<file path="src/rtl/mem_port_arbiter.sv">
// mem_port_arbiter
//   Shares one single-port, variable-latency memory between the instruction
//   fetch path and the load/store data path. Data wins simultaneous requests
//   unless the previous grant was also data, so neither side waits more than
//   one access. Every access walks IDLE -> BUSY_x -> RESP.
//
// Optional feature macro: ARB_TIMEOUT_EN
//   defined   : 8-bit ack watchdog. After TIMEOUT busy cycles without memAck
//               the access is ended with data 32'hDEADBEEF and busErr sets
//               (sticky until nRST).
//   undefined : BUSY_x waits for memAck indefinitely; busErr is tied low.
//
// Ports
//   sysCLK, nRST           clock (rising edge), async active-low reset
//   ifReq/ifAddr           fetch request (held until ifValid) and address
//   ifData/ifValid         registered fetch data, one-cycle completion pulse
//   dReq/dWe/dAddr/dWData  data request (held until dValid), store flag, addr, data
//   dRData/dValid          registered load data, one-cycle completion pulse
//   memReq/memWe/memAddr/memWData  registered memory request side
//   memRData/memAck        memory read data, single-cycle completion
//   stall                  pipeline hold while either requester waits
//   busErr                 sticky watchdog error
module mem_port_arbiter #(
   parameter int ADDR_W  = 16,
   parameter int DATA_W  = 32,
   parameter int TIMEOUT = 255
) (
   input  logic              sysCLK,
   input  logic              nRST,
   input  logic              ifReq,
   input  logic [ADDR_W-1:0] ifAddr,
   output logic [DATA_W-1:0] ifData,
   output logic              ifValid,
   input  logic              dReq,
   input  logic              dWe,
   input  logic [ADDR_W-1:0] dAddr,
   input  logic [DATA_W-1:0] dWData,
   output logic [DATA_W-1:0] dRData,
   output logic              dValid,
   output logic              memReq,
   output logic              memWe,
   output logic [ADDR_W-1:0] memAddr,
   output logic [DATA_W-1:0] memWData,
   input  logic [DATA_W-1:0] memRData,
   input  logic              memAck,
   output logic              stall,
   output logic              busErr
);

   typedef enum logic [1:0] {IDLE, BUSY_I, BUSY_D, RESP} state_t;

   localparam logic [DATA_W-1:0] BAD_DATA = DATA_W'(32'hDEADBEEF);

   state_t state, state_nxt;
   logic   last_was_d;
   logic   grant_i, grant_d;
   logic   capture, expire;
   logic   busy;
   logic   wd_expire;

   assign busy  = (state == BUSY_I) || (state == BUSY_D);
   assign stall = (ifReq & ~ifValid) | (dReq & ~dValid);

   always_ff @(posedge sysCLK or negedge nRST) begin
      if (!nRST) state <= IDLE;
      else       state <= state_nxt;
   end

   always_comb begin
      state_nxt = state;
      grant_i   = 1'b0;
      grant_d   = 1'b0;
      capture   = 1'b0;
      expire    = 1'b0;
      case (state)
         IDLE: begin
            if (dReq && (!last_was_d || !ifReq)) begin
               grant_d   = 1'b1;
               state_nxt = BUSY_D;
            end else if (ifReq) begin
               grant_i   = 1'b1;
               state_nxt = BUSY_I;
            end
         end
         BUSY_I, BUSY_D: begin
            // A real ack always beats the watchdog in the same cycle.
            if (memAck) begin
               capture   = 1'b1;
               state_nxt = RESP;
            end else if (wd_expire) begin
               expire    = 1'b1;
               state_nxt = RESP;
            end
         end
         RESP:    state_nxt = IDLE;
         default: state_nxt = IDLE;
      endcase
   end

   // Memory-side registers and response capture. The valids are set on the
   // capture edge so they are high exactly during RESP.
   always_ff @(posedge sysCLK or negedge nRST) begin
      if (!nRST) begin
         last_was_d <= 1'b0;
         memReq     <= 1'b0;
         memWe      <= 1'b0;
         memAddr    <= '0;
         memWData   <= '0;
         ifData     <= '0;
         dRData     <= '0;
         ifValid    <= 1'b0;
         dValid     <= 1'b0;
      end else begin
         ifValid <= 1'b0;
         dValid  <= 1'b0;
         if (grant_i || grant_d) begin
            memReq     <= 1'b1;
            memWe      <= grant_d & dWe;
            memAddr    <= grant_d ? dAddr : ifAddr;
            last_was_d <= grant_d;
            if (grant_d) memWData <= dWData;
         end
         if (capture || expire) begin
            memReq <= 1'b0;
            memWe  <= 1'b0;
            if (state == BUSY_I) begin
               ifData  <= capture ? memRData : BAD_DATA;
               ifValid <= 1'b1;
            end else begin
               if (!memWe) dRData <= capture ? memRData : BAD_DATA;
               dValid <= 1'b1;
            end
         end
      end
   end

`ifdef ARB_TIMEOUT_EN
   localparam logic [7:0] WD_LAST = 8'(TIMEOUT - 1);

   logic [7:0] wd_cnt;

   // Counter value k means k busy cycles have passed without an ack, so
   // matching TIMEOUT-1 ends the access after exactly TIMEOUT busy cycles.
   assign wd_expire = busy && (wd_cnt == WD_LAST);

   always_ff @(posedge sysCLK or negedge nRST) begin
      if (!nRST) begin
         wd_cnt <= '0;
         busErr <= 1'b0;
      end else begin
         if (grant_i || grant_d)  wd_cnt <= '0;
         else if (busy && !memAck) wd_cnt <= wd_cnt + 8'd1;
         if (expire) busErr <= 1'b1;
      end
   end
`else
   // TIMEOUT has no effect without the watchdog.
   localparam int unused_timeout = TIMEOUT;

   assign wd_expire = 1'b0;
   assign busErr    = 1'b0;
`endif

endmodule
</file>
<file path="config.mk">
export PLATFORM = asap7
export DESIGN_NAME = mem_port_arbiter
export DESIGN_NICKNAME = d
export VERILOG_FILES = /design/src/rtl/mem_port_arbiter.sv
export SDC_FILE = /design/constraint.sdc
export NUM_CORES = 1
export LEC_CHECK = 0
export BUFFER_PORTS_ARGS = -buffer_cell BUFx2_ASAP7_75t_R
export CELL_PAD_IN_SITES_DETAIL_PLACEMENT = 1
export CELL_PAD_IN_SITES_GLOBAL_PLACEMENT = 1
export CORE_AREA = 1 1 15.2 15.4
export CORNER = BC
export CTS_CLUSTER_SIZE = 14
export DETAILED_ROUTE_END_ITERATION = 16
export DIE_AREA = 0 0 16.2 16.4
export PLACE_DENSITY_LB_ADDON = 0.1
export SLEW_MARGIN = 20
export SYNTH_ARGS = -nofsm -noshare
export SYNTH_HDL_FRONTEND = slang
export SYNTH_SLANG_ARGS = --single-unit
</file>
<file path="constraint.sdc">
# times in ps, capacitances in fF
create_clock -name sysCLK -period 200 [get_ports sysCLK]
set_input_delay 10 -clock sysCLK [delete_from_list [all_inputs] [get_ports sysCLK]]
set_output_delay 10 -clock sysCLK [all_outputs]
set_load 0.5 [all_outputs]
</file>
# [Word-level counts from Yosys, hierarchy flattened]
# Cells that the tools add are included.
[classes] reduce_logical=12 div=0 bitwise=8 n_addsub=0 n_eq_ne=5 magnitude_cmp=0 shifts=0 n_mul=0 muxes=20
[op_table] operator="$mux W16" count=1
[op_table] operator="$mux W1" count=15
[op_table] operator="$mux W2" count=3
[op_table] operator="$pmux W2 S3" count=1
[op_table] operator="$reduce_and A2 Y1" count=3
[op_table] operator="$eq A2 B2 Y1 const B" count=2
[op_table] operator="$not A1 Y1" count=4
[op_table] operator="$and A1 B1 Y1" count=3
[op_table] operator="$ne A3 B3 Y1 const B" count=1
[op_table] operator="$reduce_and A3 Y1" count=1
[op_table] operator="$eq A2 B1 Y1 const B" count=1
[op_table] operator="$logic_not A1 Y1" count=2
[op_table] operator="$logic_not A2 Y1" count=1
[op_table] operator="$logic_or A1 B1 Y1" count=2
[op_table] operator="$ne A2 B2 Y1 const B" count=1
[op_table] operator="$reduce_bool A2 Y1" count=1
[op_table] operator="$reduce_or A2 Y1" count=1
[op_table] operator="$logic_and A1 B1 Y1" count=1
[op_table] operator="$or A1 B1 Y1" count=1
[totals] romBits=0 elab_cells=55 ff_bits=119 mem_bits_rw=0 mem_count=0 inputBits=102 latch_bits=0

# [Logic depth before layout (Yosys ltp)]
# Gate-level depths: netlist of run 1.
[logic_depth] depth_word=8 depth_mapped=6 depth_no_buf=4

# [Worst setup path before layout of run 1]
# No wires, ideal clock.
[synth_path] kind="reg-to-reg" startpoint="register state[0]" endpoint="register memWData[10]" slack_ps=28.6 arrival_ps=156.7 required_ps=185.2 stages_incl_launch_ff=6 synth_period_minus_slack_ps=171.4 setup_ps=14.8 cell_sequence="DFFASRHQNx1 NAND2x2 AO211x2 BUFx2 BUFx2 AO21x1"
[synth_via] elab_chain_len=4 word_cells_on_any_way=5 classes_between="2 x mux; 3 x reduce/logical"
[synth_lines] item="from (decl)" line_no="54" text="state_t state, state_nxt;"
[synth_lines] item="from (signal assigned)" line_no="66" text="else state <= state_nxt;"
[synth_lines] item="$logic_not A2 Y1 (*)" line_no="75" text="case (state)"
[synth_lines] item="$mux W1" line_no="75"
[synth_lines] item="$logic_or A1 B1 Y1" line_no="116" text="if (grant_i || grant_d) begin"
[synth_lines] item="$reduce_and A2 Y1 (no source line) (*)"
[synth_lines] item="to (signal assigned)" line_no="121" text="if (grant_d) memWData <= dWData;"
[synth_lines] item="to (decl)" line_no="43" text="output logic [DATA_W-1:0] memWData,"
# Mark *: on every way between the ends. The rest lies on a longest branch, timed or not.
# A chain may end at the register's enable or synchronous reset.

# [Final worst setup path of run 1]
[layout_path] startpoint="register state[1]" endpoint="register memAddr[15]"
[layout_via] elab_chain_len=3 word_cells_on_any_way=5 classes_between="3 x mux; 2 x reduce/logical"
[layout_lines] item="$logic_not A2 Y1 (*)" line_no="75"
[layout_lines] item="$mux W1" line_no="75"
[layout_lines] item="$mux W16 or $logic_or A1 B1 Y1 (tied branches)" line_no="119, 116"
[layout_lines] item="to (signal assigned)" line_no="119" text="memAddr <= grant_d ? dAddr : ifAddr;"
[layout_lines] item="to (decl)" line_no="42" text="output logic [ADDR_W-1:0] memAddr,"
# Marks and branches as above.

==> summary.md, run 1 <==
| Metric | Value |
|---|---|
| Slew Viols, Final | 0 |
| Via count | 7591 |
| Layout Utilization | 63.85% |
| Slew headroom | 44.89% |
| M4 WL | 245 um |
| Post-synthesis adder-cell area fraction | 0% |
| Max incr delay on CP | 46 ps |
| Multi-input logic area | 23.75 um2 |
| Fillers | 1712 |
| Power Density | 40210 nW/um2 |
| Worst-Skew Late Latency | 60 ps |
| Final Cycle Share | 100.0% |
| Failing checks | negative setup slack |
| Hold endpoint | state[1]$_DFFE_PN0P_ |
| RR Endpoint | memAddr[15]$_DFFE_PN0P_ |
| Commonest non-fill, non-tap cells in the layout | BUFx2, INVx1, DFFASRHQNx1, TIEHIx1, AO21x1 |
| Seq/Total Area, Yosys | 58.53% |
| Compound-gate portion of the synthesized area | 15.13% |
| Drt first pass iters | 3 |
| Die area | 265.7 um2 |
| Die width | 16.20 um |
| Worst VDD drop | 9.020 mV |
| WL per Instance | 1.980 um |
| Synth Register Bits | 119 |
| Critical Setup Path Class | register to register |
| Hold_sp | ifReq |
| Final-report hold violation count | 0 |
| PnR Total Power | 5198 uW |
| Worst R2R Path Depth | 7 |
| Status | finished with violations |
| Maximum clock rate | 5.000 GHz |
| Share of layout cells above drive strength 1 | 53.67% |
| RR Startpoint | state[1]$_DFFE_PN0P_ |
| Simple-gate share of the synthesized area | 15.65% |
| # diodes | 0 |
| # rows | 53 |
| Inserted Clock Buffers | 17 |
| WL final | 2.612 mm |
| Worst path slowest cell | DFFASRHQNx1 |
| Yosys cell types | 26 |
| DRT M2 WL | 863 um |
| CP endpoint kind | register |
| Final setup viols | 1 |
| Max Cap Viol | 0 |
| CTS tree | built |
| Worst Skew | 3.484 ps |
| Syn-to-layout area delta | 67.73% |
| Global-route wire length before repair | 3.661 mm |
| Largest net degree at the start of global routing | 55 |
| Synth Area per Inst | 0.1443 um2 |
| CP startpoint kind | register |
| Register area | 45.11 um2 |
| WHS Path Cells | 4 |
| Clock Path Buffers | 2 |
| Crit path max fanout | 50 |
| Placed cell areas | 99.99 um2 |
| YS warnings | 1 |
| Root Driver | BUFx4 |
| Worst R2R Setup Slack | -0.01 ps |
| Critical path required time | 255 ps |
| Boundary Pins | 220 |
| GRT Util Overall | 10.83% |
| Buffers on Ports | 218 |
| Post-DR vias/cell | 5.755 |
| Worst-path clk slew | 10 ps |
| Initial Util | 38.07% |
| Gp weighted congestion | 0.6022 |
| Antenna viol nets, final | 0 |
| Nets | 1302 |
| Worst slew pin tran | 176.4 ps |
| WL M3 | 1.384 mm |
| Xor/xnor share of the synthesized area | 0% |
| H-tree depth | 4 |
| Vias in the first global route | 7200 |
| Final worst slack | -0.01371 ps |
| Combinational family with the most area after synthesis | simple AND/OR/NAND/NOR gates |
| Hold WC Path Type | input port to register |
| Die height | 16.40 um |
| Drt initial violations | 181 |
| Grt ovf | 0 |
| Remaining DRCs | 0 |
| # clock sinks | 119 |
| Design Area, Final | 129.3 um2 |
| Post-synthesis cell area | 77.07 um2 |
| Leading cell type in the layout, fill and taps excluded | BUFx2 |
| Cells after synthesis | 534 |
| Leak | 0.06267 uW |
| CP Data Arrival Time | 255 ps |
| Crit-path cells | BUFx3 > NAND2x2 > AOI211x1 > BUFx6f > OR3x1 > OA211x2 > BUFx2 |
| Fin crit period | 200.0 ps |
| Core outline area | 202.5 um2 |
| Final HPWL DP | 1.424 mm |
-- flip-flops by register name (all words and copies together), names as in the netlist --
register	cells
ifValid	1
memWData	32
memAddr	16
dRData	32
dValid	1
memWe	1
state	2
memReq	1
last_was_d	1
ifData	32
-- stage by stage --
step / setup TNS [ps] / setup slack (ps) / hold slack [ps] / instances
6_report: -0.01371 / -0.01371 / 2.708 / 1319
5_1_grt: -0.03114 / -0.03114 / 0.8969 / 1319
4_1_cts: 0 / 7.519 / -27.84 / 1191
3_5_place_dp: 0 / 19.82 / 24.69 / 958
3_3_place_gp: 0 / 24.53 / 23.51 / 958
2_1_floorplan: 0 / 28.57 / -6.904 / 652
-- area by class of cell --
cell class / count / area share (%)
timing repair buffer: 559 / 32.03
tie: 120 / 4.060
multi-input combinational: 260 / 18.37
clock inverter: 5 / 0.3045
inverter: 123 / 4.162
tap: 106 / 2.391
clock buffer: 27 / 3.778
sequential: 119 / 34.90
-- report_power, final --
part | leakage (uW) | internal [uW] | total [uW] | switching, uW
clock | 0.00480 | 676 | 1050 | 377
sequential | 0.0138 | 1540 | 1800 | 264
combinational | 0.0441 | 1330 | 2340 | 1020
-- worst max-delay path, delay by kind of cell, from the launching register on --
| kind | cells | cell delay, ps |
|---|---|---|
| DFF | 1 | 46 |
| AOI/OAI and AO/OA | 2 | 37 |
| buffers and inverters | 3 | 57 |
| and+or+nand+nor | 2 | 40 |
-- Yosys cell counts --
master / count / area share, %
NAND2x1: 2 / 0.23
AO21x1: 97 / 11
TIELOx1: 1 / 0.057
AND3x1: 3 / 0.34
BUFx3: 1 / 0.11
BUFx5: 1 / 0.15
AO211x2: 1 / 0.30
OR3x1: 33 / 3.7
BUFx6f: 6 / 1.1
AO22x1: 1 / 0.17
DFFASRHQNx1: 119 / 59
OAI21x1: 1 / 0.15
AND4x1: 1 / 0.13
AO21x2: 1 / 0.13
OA21x2: 2 / 0.26
TIEHIx1: 1 / 0.057
BUFx4f: 2 / 0.30
AND2x2: 34 / 3.9
AOI211x1: 1 / 0.23
OA211x2: 18 / 2.7
NAND2x2: 1 / 0.19
INVx1: 123 / 7.0
BUFx2: 20 / 1.9
AO32x1: 1 / 0.15
NOR2x1: 62 / 7.0
OR2x2: 1 / 0.11
-- worst max path at each step --
stage,startpoint,end,cells past startpoint
after floorplan,state[0]$_DFFE_PN0P_,memWData[10]$_DFFE_PN0P_,5
after global placement,state[1]$_DFFE_PN0P_,memWData[13]$_DFFE_PN0P_,4
after detailed placement,state[1]$_DFFE_PN0P_,dRData[12]$_DFFE_PN0P_,5
after CTS,state[1]$_DFFE_PN0P_,dRData[9]$_DFFE_PN0P_,5
after global routing,state[1]$_DFFE_PN0P_,memAddr[1]$_DFFE_PN0P_,7
final,state[1]$_DFFE_PN0P_,memAddr[15]$_DFFE_PN0P_,7
-- metal layers --
| metal | up-vias | track usage, % | part of all wire [%] |
|---|---|---|---|
| M1 | 2854 | - | - |
| M4 | 134 | 4.533 | 9.4 |
| M7 | - | 0 | 0 |
| M2 | 4102 | 21.37 | 33 |
| M3 | 501 | 23.69 | 53 |
| M6 | 0 | 0 | 0 |
| M5 | 0 | 3.227 | 4.5 |
-- logic make-up (layout without fill, tap and decap cells) --
kind of cell | count (synthesis) | in the layout
buf+inv | 153 | 714
compound gates | 123 | 123
simple gates | 137 | 137
flops | 119 | 119
other cells | 2 | 120
-- timing repair --
item / 4_1_cts / 5_1_grt
setup endpoints to repair: 0 / 8
setup buffers: 0 / 1
hold endpoints to repair: 237 / 39
gates resized for setup: 0 / 0
hold buffers: 201 / 127
No activity file was read; power rests on OpenSTA's default activity.
==> run 2: changes to the inputs <==
Settings changed: ABC_AREA set to 1, CAP_MARGIN set to 20, CORE_AREA 1 1 15.2 15.4 to 1 1 15.7 15.9, DIE_AREA 0 0 16.2 16.4 to 0 0 16.7 16.9.
==> summary.md, run 2 <==
| Metric | Value |
|---|---|
| Resize count post-CTS | 0 (unchanged) |
| Final setup viols | 0 (-1) |
| Buffers on Ports | 218 (unchanged) |
| Top Family by Delay on Critical Path | buffers and inverters |
| Placed cell areas | 111.2 um2 (+11%) |
| # rows | 54 (+1.9%) |
| Prevailing post-synth register cell | DFFASRHQNx1 |
| Crit-path cells | BUFx3 > INVx1 > NOR2x1 > NAND2x1 > BUFx6f > AO21x1 |
| Commonest non-fill, non-tap cells in the layout | BUFx2, INVx1, DFFASRHQNx1, TIEHIx1, NAND2x1 |
| Post-DR vias/cell | 6.069 (+5.5%) |
| M4 GRT Util | 3.450% (-1.1 points) |
| Most frequent cell after synthesis | INVx1 |
| Clock Path Buffers | 2 (unchanged) |
| Syn-to-layout area delta | 65.54% |
| Worst path slowest cell | DFFASRHQNx1 |
| Worst-path clk slew | 12 ps (+2 ps) |
| Slew Viols, Final | 0 (unchanged) |
| Remaining DRCs | 0 (unchanged) |
| Die width | 16.70 um (+3.1%) |
| Vias in the first global route | 8053 (+12%) |
| Seq/Total Area, Yosys | 51.81% (-6.7 points) |
| Power Internal | 3571 uW (+0.82%) |
| M2 usage | 23.44% (+2.1 points) |
| CP Depth | 6 (-1) |
| GRT Util Overall | 11.51% (+0.68 points) |
| Design Area, Final | 144.1 um2 (+12%) |
| Initial Util | 40.81% (+2.7 points) |
| CP endpoint kind | register |
| Hold WC Path Type | input port to register |
| Clock power share | 20.5% (+0.3 points) |
| Final worst slack | 5.874 ps (+5.888 ps) |
| Grt M3 use | 25.58% (+1.9 points) |
| Boundary Pins | 220 (unchanged) |
| Maximum clock rate | 5.151 GHz (+3.0%) |
| Drt initial violations | 103 (-43%) |
| Max Cap Viol | 0 (unchanged) |
| Ranking of synthesized cells by area | DFFASRHQNx1, OAI21x1, NAND2x1 |
| Combinational fraction of design power | 47.4% (+2.4 points) |
| CP startpoint kind | register |
| Synth Area per Inst | 0.1389 um2 (-3.8%) |
| Status | finished clean |
| Cells after synthesis | 627 (+17%) |
| Root Driver | BUFx4 |
| Sw frac | 35.92% (+4.1 points) |
| Critical Setup Path Class | register to register |
| Grt ovf | 0 (unchanged) |
| Worst VDD drop | 10.98 mV (+22%) |
| Global-route wire length before repair | 4.152 mm (+13%) |
| Synth Register Bits | 119 (unchanged) |
| Yosys top cell area share | 51.81% (-6.7 points) |
| Worst-Skew Late Latency | 60 ps (about the same) |
| Leak | 0.07275 uW (+16%) |
| Power Density | 38660 nW/um2 (-3.9%) |
| Power share of the sequential group | 32.1% (-2.6 points) |
| Ys async rst share | 100.0% (unchanged) |
| WL per Instance | 2.245 um (+13%) |
| WL final | 3.278 mm (+25%) |
| Antenna viol nets, final | 0 (unchanged) |
| Layout Utilization | 67.55% (+3.7 points) |
| Share of layout cells above drive strength 1 | 50.44% (-3.2 points) |
| WHS Path Cells | 4 (unchanged) |
| Crit path max fanout | 31 (-38%) |
| Final Cycle Share | 97.06% (-2.9 points) |
| Critical path required time | 246 ps (-10 ps) |
| Final-report hold violation count | 0 (unchanged) |
| Die area | 282.2 um2 (+6.2%) |
| Worst slew pin tran | 127.6 ps (-48.80 ps) |
| Gr busiest metal | M3 |
| Core outline area | 213.4 um2 (+5.4%) |
| Drt first pass iters | 4 (+1) |
| # diodes | 0 (unchanged) |
| Yosys cell types | 20 (-23%) |
| Worst Path Buf+Inv | 3 (unchanged) |
| Slew headroom | 60.14% (+15 points) |
| Largest net degree at the start of global routing | 34 (-38%) |
| Fin crit period | 194.1 ps (-5.888 ps) |
| CTS tree | built |
| Worst Hold Margin | 1.390 ps (-1.319 ps) |
| Max incr delay on CP | 52 ps (+6 ps) |
| YS warnings | 1 (unchanged) |
| Gp weighted congestion | 0.5503 (-8.6%) |
| # clock sinks | 119 (unchanged) |
| CP Data Arrival Time | 240 ps (-16 ps) |
| Leading cell type in the layout, fill and taps excluded | BUFx2 |
| Largest registers | dRData x32, ifData x32, memWData x32 |
| Post-synthesis cell area | 87.07 um2 (+13%) |
| Commonest cells in the netlist | INVx1, DFFASRHQNx1, NAND2x1, NOR2x1, OAI21x1 |
| Sw power | 2002 uW (+21%) |
| Nets | 1443 (+11%) |
| Final HPWL DP | 1.656 mm (+16%) |
| Worst R2R Path Depth | 6 (-1) |
| Worst Skew | 3.288 ps (-0.1958 ps) |
| Inserted Clock Buffers | 17 (unchanged) |
| Leading area contributor after synthesis | DFFASRHQNx1 |
| Die height | 16.90 um (+3.0%) |
| Via count | 8861 (+17%) |
| H-tree depth | 4 (unchanged) |
| Pre-CTS setup slack | 8.073 ps (-11.74 ps) |
-- run 2: cell types whose count changed in the layout (fill, tap and decap cells not counted), moves of 4 or more --
cell and delta:
AND3x1 +30, AO21x1 -63, NOR3x1 +16, INVx1 +15
NAND2x1 +70, BUFx2 +34, NOR2x1 +6, OA211x2 -18
BUFx3 +13, OA21x2 +30, AND2x2 -34, OAI21x1 +67
OR3x1 -33, BUFx12 +4
-- run 2: per-layer routing --
layer	wire, um	share of wire, %
M7	0	0
M6	0	0
M5	132	4.0
M4	260	7.9
M3	1838	56
M2	1046	32
-- run 2: what timing repair did --
item,CTS,global route
setup buffers,0,6
setup endpoints to repair,0,12
endpoints found under the hold margin,149,92
hold buffers,219,147
-- run 2: logic make-up (layout without fill, tap and decap cells) --
| kind of cell | count (synthesis) | count (layout) | synth area share (%) |
|---|---|---|---|
| buffers and inverters | 175 | 782 | 10.16 |
| and+or+nand+nor | 194 | 194 | 21.18 |
| AOI/OAI and AO/OA | 136 | 136 | 16.56 |
| xor gates and xnor gates | 1 | 1 | 0.1842 |
| DFF | 119 | 119 | 51.81 |
| other | 2 | 120 | 0.1005 |
-- run 2: stage by stage --
step,TNS (ps),cells,total power (uW)
floorplan,0,745,3230
global placement,0,1058,3958
detailed placement,0,1058,4006
CTS,0,1307,5367
global route,-0.03822,1460,5742
finish,0,1460,5573
-- run 2: power groups by stage --
stage | logic, uW | registers (uW) | clock network, uW
2_1_floorplan | 1480 | 1750 | 0
3_3_place_gp | 2180 | 1780 | 0
3_5_place_dp | 2220 | 1790 | 0
4_1_cts | 2450 | 1770 | 1150
5_1_grt | 2760 | 1810 | 1180
6_report | 2640 | 1790 | 1140
-- run 2: path summary, 6_finish.rpt --
kind                                          start                       end  slack (ps)
hold reg to reg            memWData[16]$_DFFE_PN0P_  memWData[16]$_DFFE_PN0P_          38
hold / removal                               memAck    ifData[31]$_DFFE_PN0P_           1
setup / recovery               state[1]$_DFFE_PN0P_     ifData[6]$_DFFE_PN0P_           6
setup reg to reg               state[1]$_DFFE_PN0P_     ifData[6]$_DFFE_PN0P_           6
min in group asynchronous                      nRST    ifData[17]$_DFFE_PN0P_           5
max in group asynchronous                      nRST    ifData[11]$_DFFE_PN0P_         142
-- run 2: layout make-up --
type                            instances  area, um2
Timing Repair Buffer                  612      45.68
Sequential cell                       119      45.11
Tap cell                              108      3.149
Inverter                              140      6.182
Tie cell                              120      5.249
Multi-Input combinational cell        331      33.08
Clock inverter                          3     0.2624
Fill cell                            1867      69.23
Clock buffer                           27      5.424
-- run 2: worst reg2reg max path, delay by kind of cell, from the launching register on --
| kind | cells | stage delay [ps] |
|---|---|---|
| buffers and inverters | 3 | 54 |
| DFF | 1 | 52 |
| AOI/OAI and AO/OA | 1 | 40 |
| and+or+nand+nor | 2 | 32 |
==> run 3: changes to the inputs <==
Settings changed: HOLD_SLACK_MARGIN set to 15.0.
==> summary.md, run 3 (synthesized netlist as in run 2, its figures left out) <==
| Metric | Value |
|---|---|
| Commonest non-fill, non-tap cells in the layout | BUFx2, INVx1, DFFASRHQNx1, TIEHIx1, NAND2x1 |
| Final setup viols | 23 (+23) |
| WL per Instance | 2.500 um (+11%) |
| Leak | 0.07746 uW (+6.5%) |
| Leading cell type in the layout, fill and taps excluded | BUFx2 |
| Inserted Clock Buffers | 17 (unchanged) |
| Gr busiest metal | M3 |
| Power Density | 37610 nW/um2 (-2.7%) |
| Final Cycle Share | 102.5% (+5.5 points) |
| Placed cell areas | 111.2 um2 (unchanged) |
| Hold WC Path Type | input port to register |
| Buffers on Ports | 218 (unchanged) |
| Largest registers | dRData x32, ifData x32, memWData x32 |
| Worst Skew | 2.600 ps (-0.6878 ps) |
| Initial Util | 40.81% (unchanged) |
| Boundary Pins | 220 (unchanged) |
| Worst R2R Path Depth | 6 (unchanged) |
| Final-report hold violation count | 0 (unchanged) |
| GRT Util Overall | 11.54% (+0.026 points) |
| CP endpoint kind | register |
| Root Driver | BUFx4 |
| Largest net degree at the start of global routing | 34 (unchanged) |
| Grt M3 use | 25.67% (+0.096 points) |
| Worst R2R Setup Slack | -5 ps (-11 ps) |
| # clock sinks | 119 (unchanged) |
| Slew headroom | 60.29% (+0.15 points) |
| Global-route wire length before repair | 4.159 mm (+0.17%) |
| Failing checks | negative setup slack |
| CTS tree | built |
| Share of layout cells above drive strength 1 | 54.45% (+4.0 points) |
| Grt ovf | 0 (unchanged) |
| Worst VDD drop | 11.23 mV (+2.3%) |
| Worst slew pin tran | 127.1 ps (-0.4859 ps) |
| Final TNS setup | -50.20 ps (-50.20 ps) |
| Drt first pass iters | 4 (unchanged) |
| Remaining DRCs | 0 (unchanged) |
| Antenna viol nets, final | 0 (unchanged) |
| H-tree depth | 4 (unchanged) |
| Die width | 16.70 um (unchanged) |
| Maximum clock rate | 4.877 GHz (-5.3%) |
| Final HPWL DP | 1.656 mm (unchanged) |
| Resize count post-CTS | 0 (unchanged) |
| Drt initial violations | 212 (+110%) |
| Core outline area | 213.4 um2 (unchanged) |
| # diodes | 0 (unchanged) |
| Vias in the first global route | 7980 (-0.91%) |
| Die area | 282.2 um2 (unchanged) |
| Clock Path Buffers | 2 (unchanged) |
| M4 GRT Util | 3.436% (-0.014 points) |
| Fin crit period | 205.0 ps (+10.92 ps) |
| Max Cap Viol | 0 (unchanged) |
| Critical path required time | 255 ps (+9 ps) |
| CP startpoint kind | register |
| WL final | 3.947 mm (+20%) |
| Die height | 16.90 um (unchanged) |
| WHS Path Cells | 6 (+2) |
| Post-DR vias/cell | 6.282 (+3.5%) |
| Nets | 1562 (+8.2%) |
| Critical Setup Path Class | register to register |
| Worst-path clk slew | 11 ps (about the same) |
| # rows | 54 (unchanged) |
| Syn-to-layout area delta | 75.52% |
| Final worst slack | -5.046 ps (-10.92 ps) |
| Worst-Skew Late Latency | 61 ps (about the same) |
| Gp weighted congestion | 0.5503 (unchanged) |
| Status | finished with violations |
| Design Area, Final | 152.8 um2 (+6.0%) |
| CP Data Arrival Time | 260 ps (+20 ps) |
| Via count | 9920 (+12%) |
| Slew Viols, Final | 0 (unchanged) |
| Crit path max fanout | 32 (+3.2%) |
| M2 usage | 23.42% (about the same) |
[run 3: cell count changes in the layout (fill, tap and decap cells not counted)]
cell	previous run	this run
BUFx3	18	19
BUFx2	584	702
[run 3: critical path: stages, from the launching register on]
cell and delay, ps:
DFFASRHQNx1 54, INVx1 21, NOR2x1 19, NAND2x2 15, BUFx3 30, OA21x2 30, NOR2x1 10
[run 3: through the flow]
step           setup slack, ps  util, %  power, uW  hold slack [ps]  std cells
5_1_grt                 -6.411    71.63       5880            1.577       1579
3_3_place_gp             14.02    52.14       3958            24.11       1058
2_1_floorplan            10.42        -       3230           -6.904        745
6_report                -5.046    71.63       5748            2.997       1579
4_1_cts                  5.847    62.29       5338           -28.97       1307
3_5_place_dp             8.073    52.14       4006            23.26       1058
[run 3: final cells by class]
cell class	instances	area, um2
fill	1946	60.54
tap	108	3.149
multi-input combinational	331	33.08
sequential	119	45.11
inverter	140	6.182
tie	120	5.249
clock inverter	3	0.2624
timing repair buffer	731	54.37
clock buffer	27	5.424
[run 3: where the power goes]
part	internal [uW]	switching [uW]	leakage, uW
clock	765	403	0.00535
sequential	1520	297	0.0139
combinational	1320	1440	0.0582
total	3610	2140	0.0775
[run 3: what timing repair did]
item | in CTS | in global routing
setup endpoints to repair | 0 | 3
setup buffers | 0 | 7
hold buffers | 219 | 265
hold endpoints to repair | 238 | 118
[run 3: layer usage]
metal / routed length [um] / up-vias
M2: 1188 / 5422
M5: 167 / 0
M6: 0 / 0
M3: 2231 / 887
M1: - / 3445
M7: 0 / -
M4: 360 / 166
[run 3: worst paths after layout]
check                                               from                       end
worst max-delay path                state[0]$_DFFE_PN0P_    dRData[24]$_DFFE_PN0P_
worst min-delay path                            dAddr[1]    memAddr[1]$_DFFE_PN0P_
worst max register to register      state[0]$_DFFE_PN0P_    dRData[24]$_DFFE_PN0P_
worst min register to register  memWData[17]$_DFFE_PN0P_  memWData[17]$_DFFE_PN0P_
max in group asynchronous                           nRST  memWData[10]$_DFFE_PN0P_
min in group asynchronous                           nRST  memWData[23]$_DFFE_PN0P_
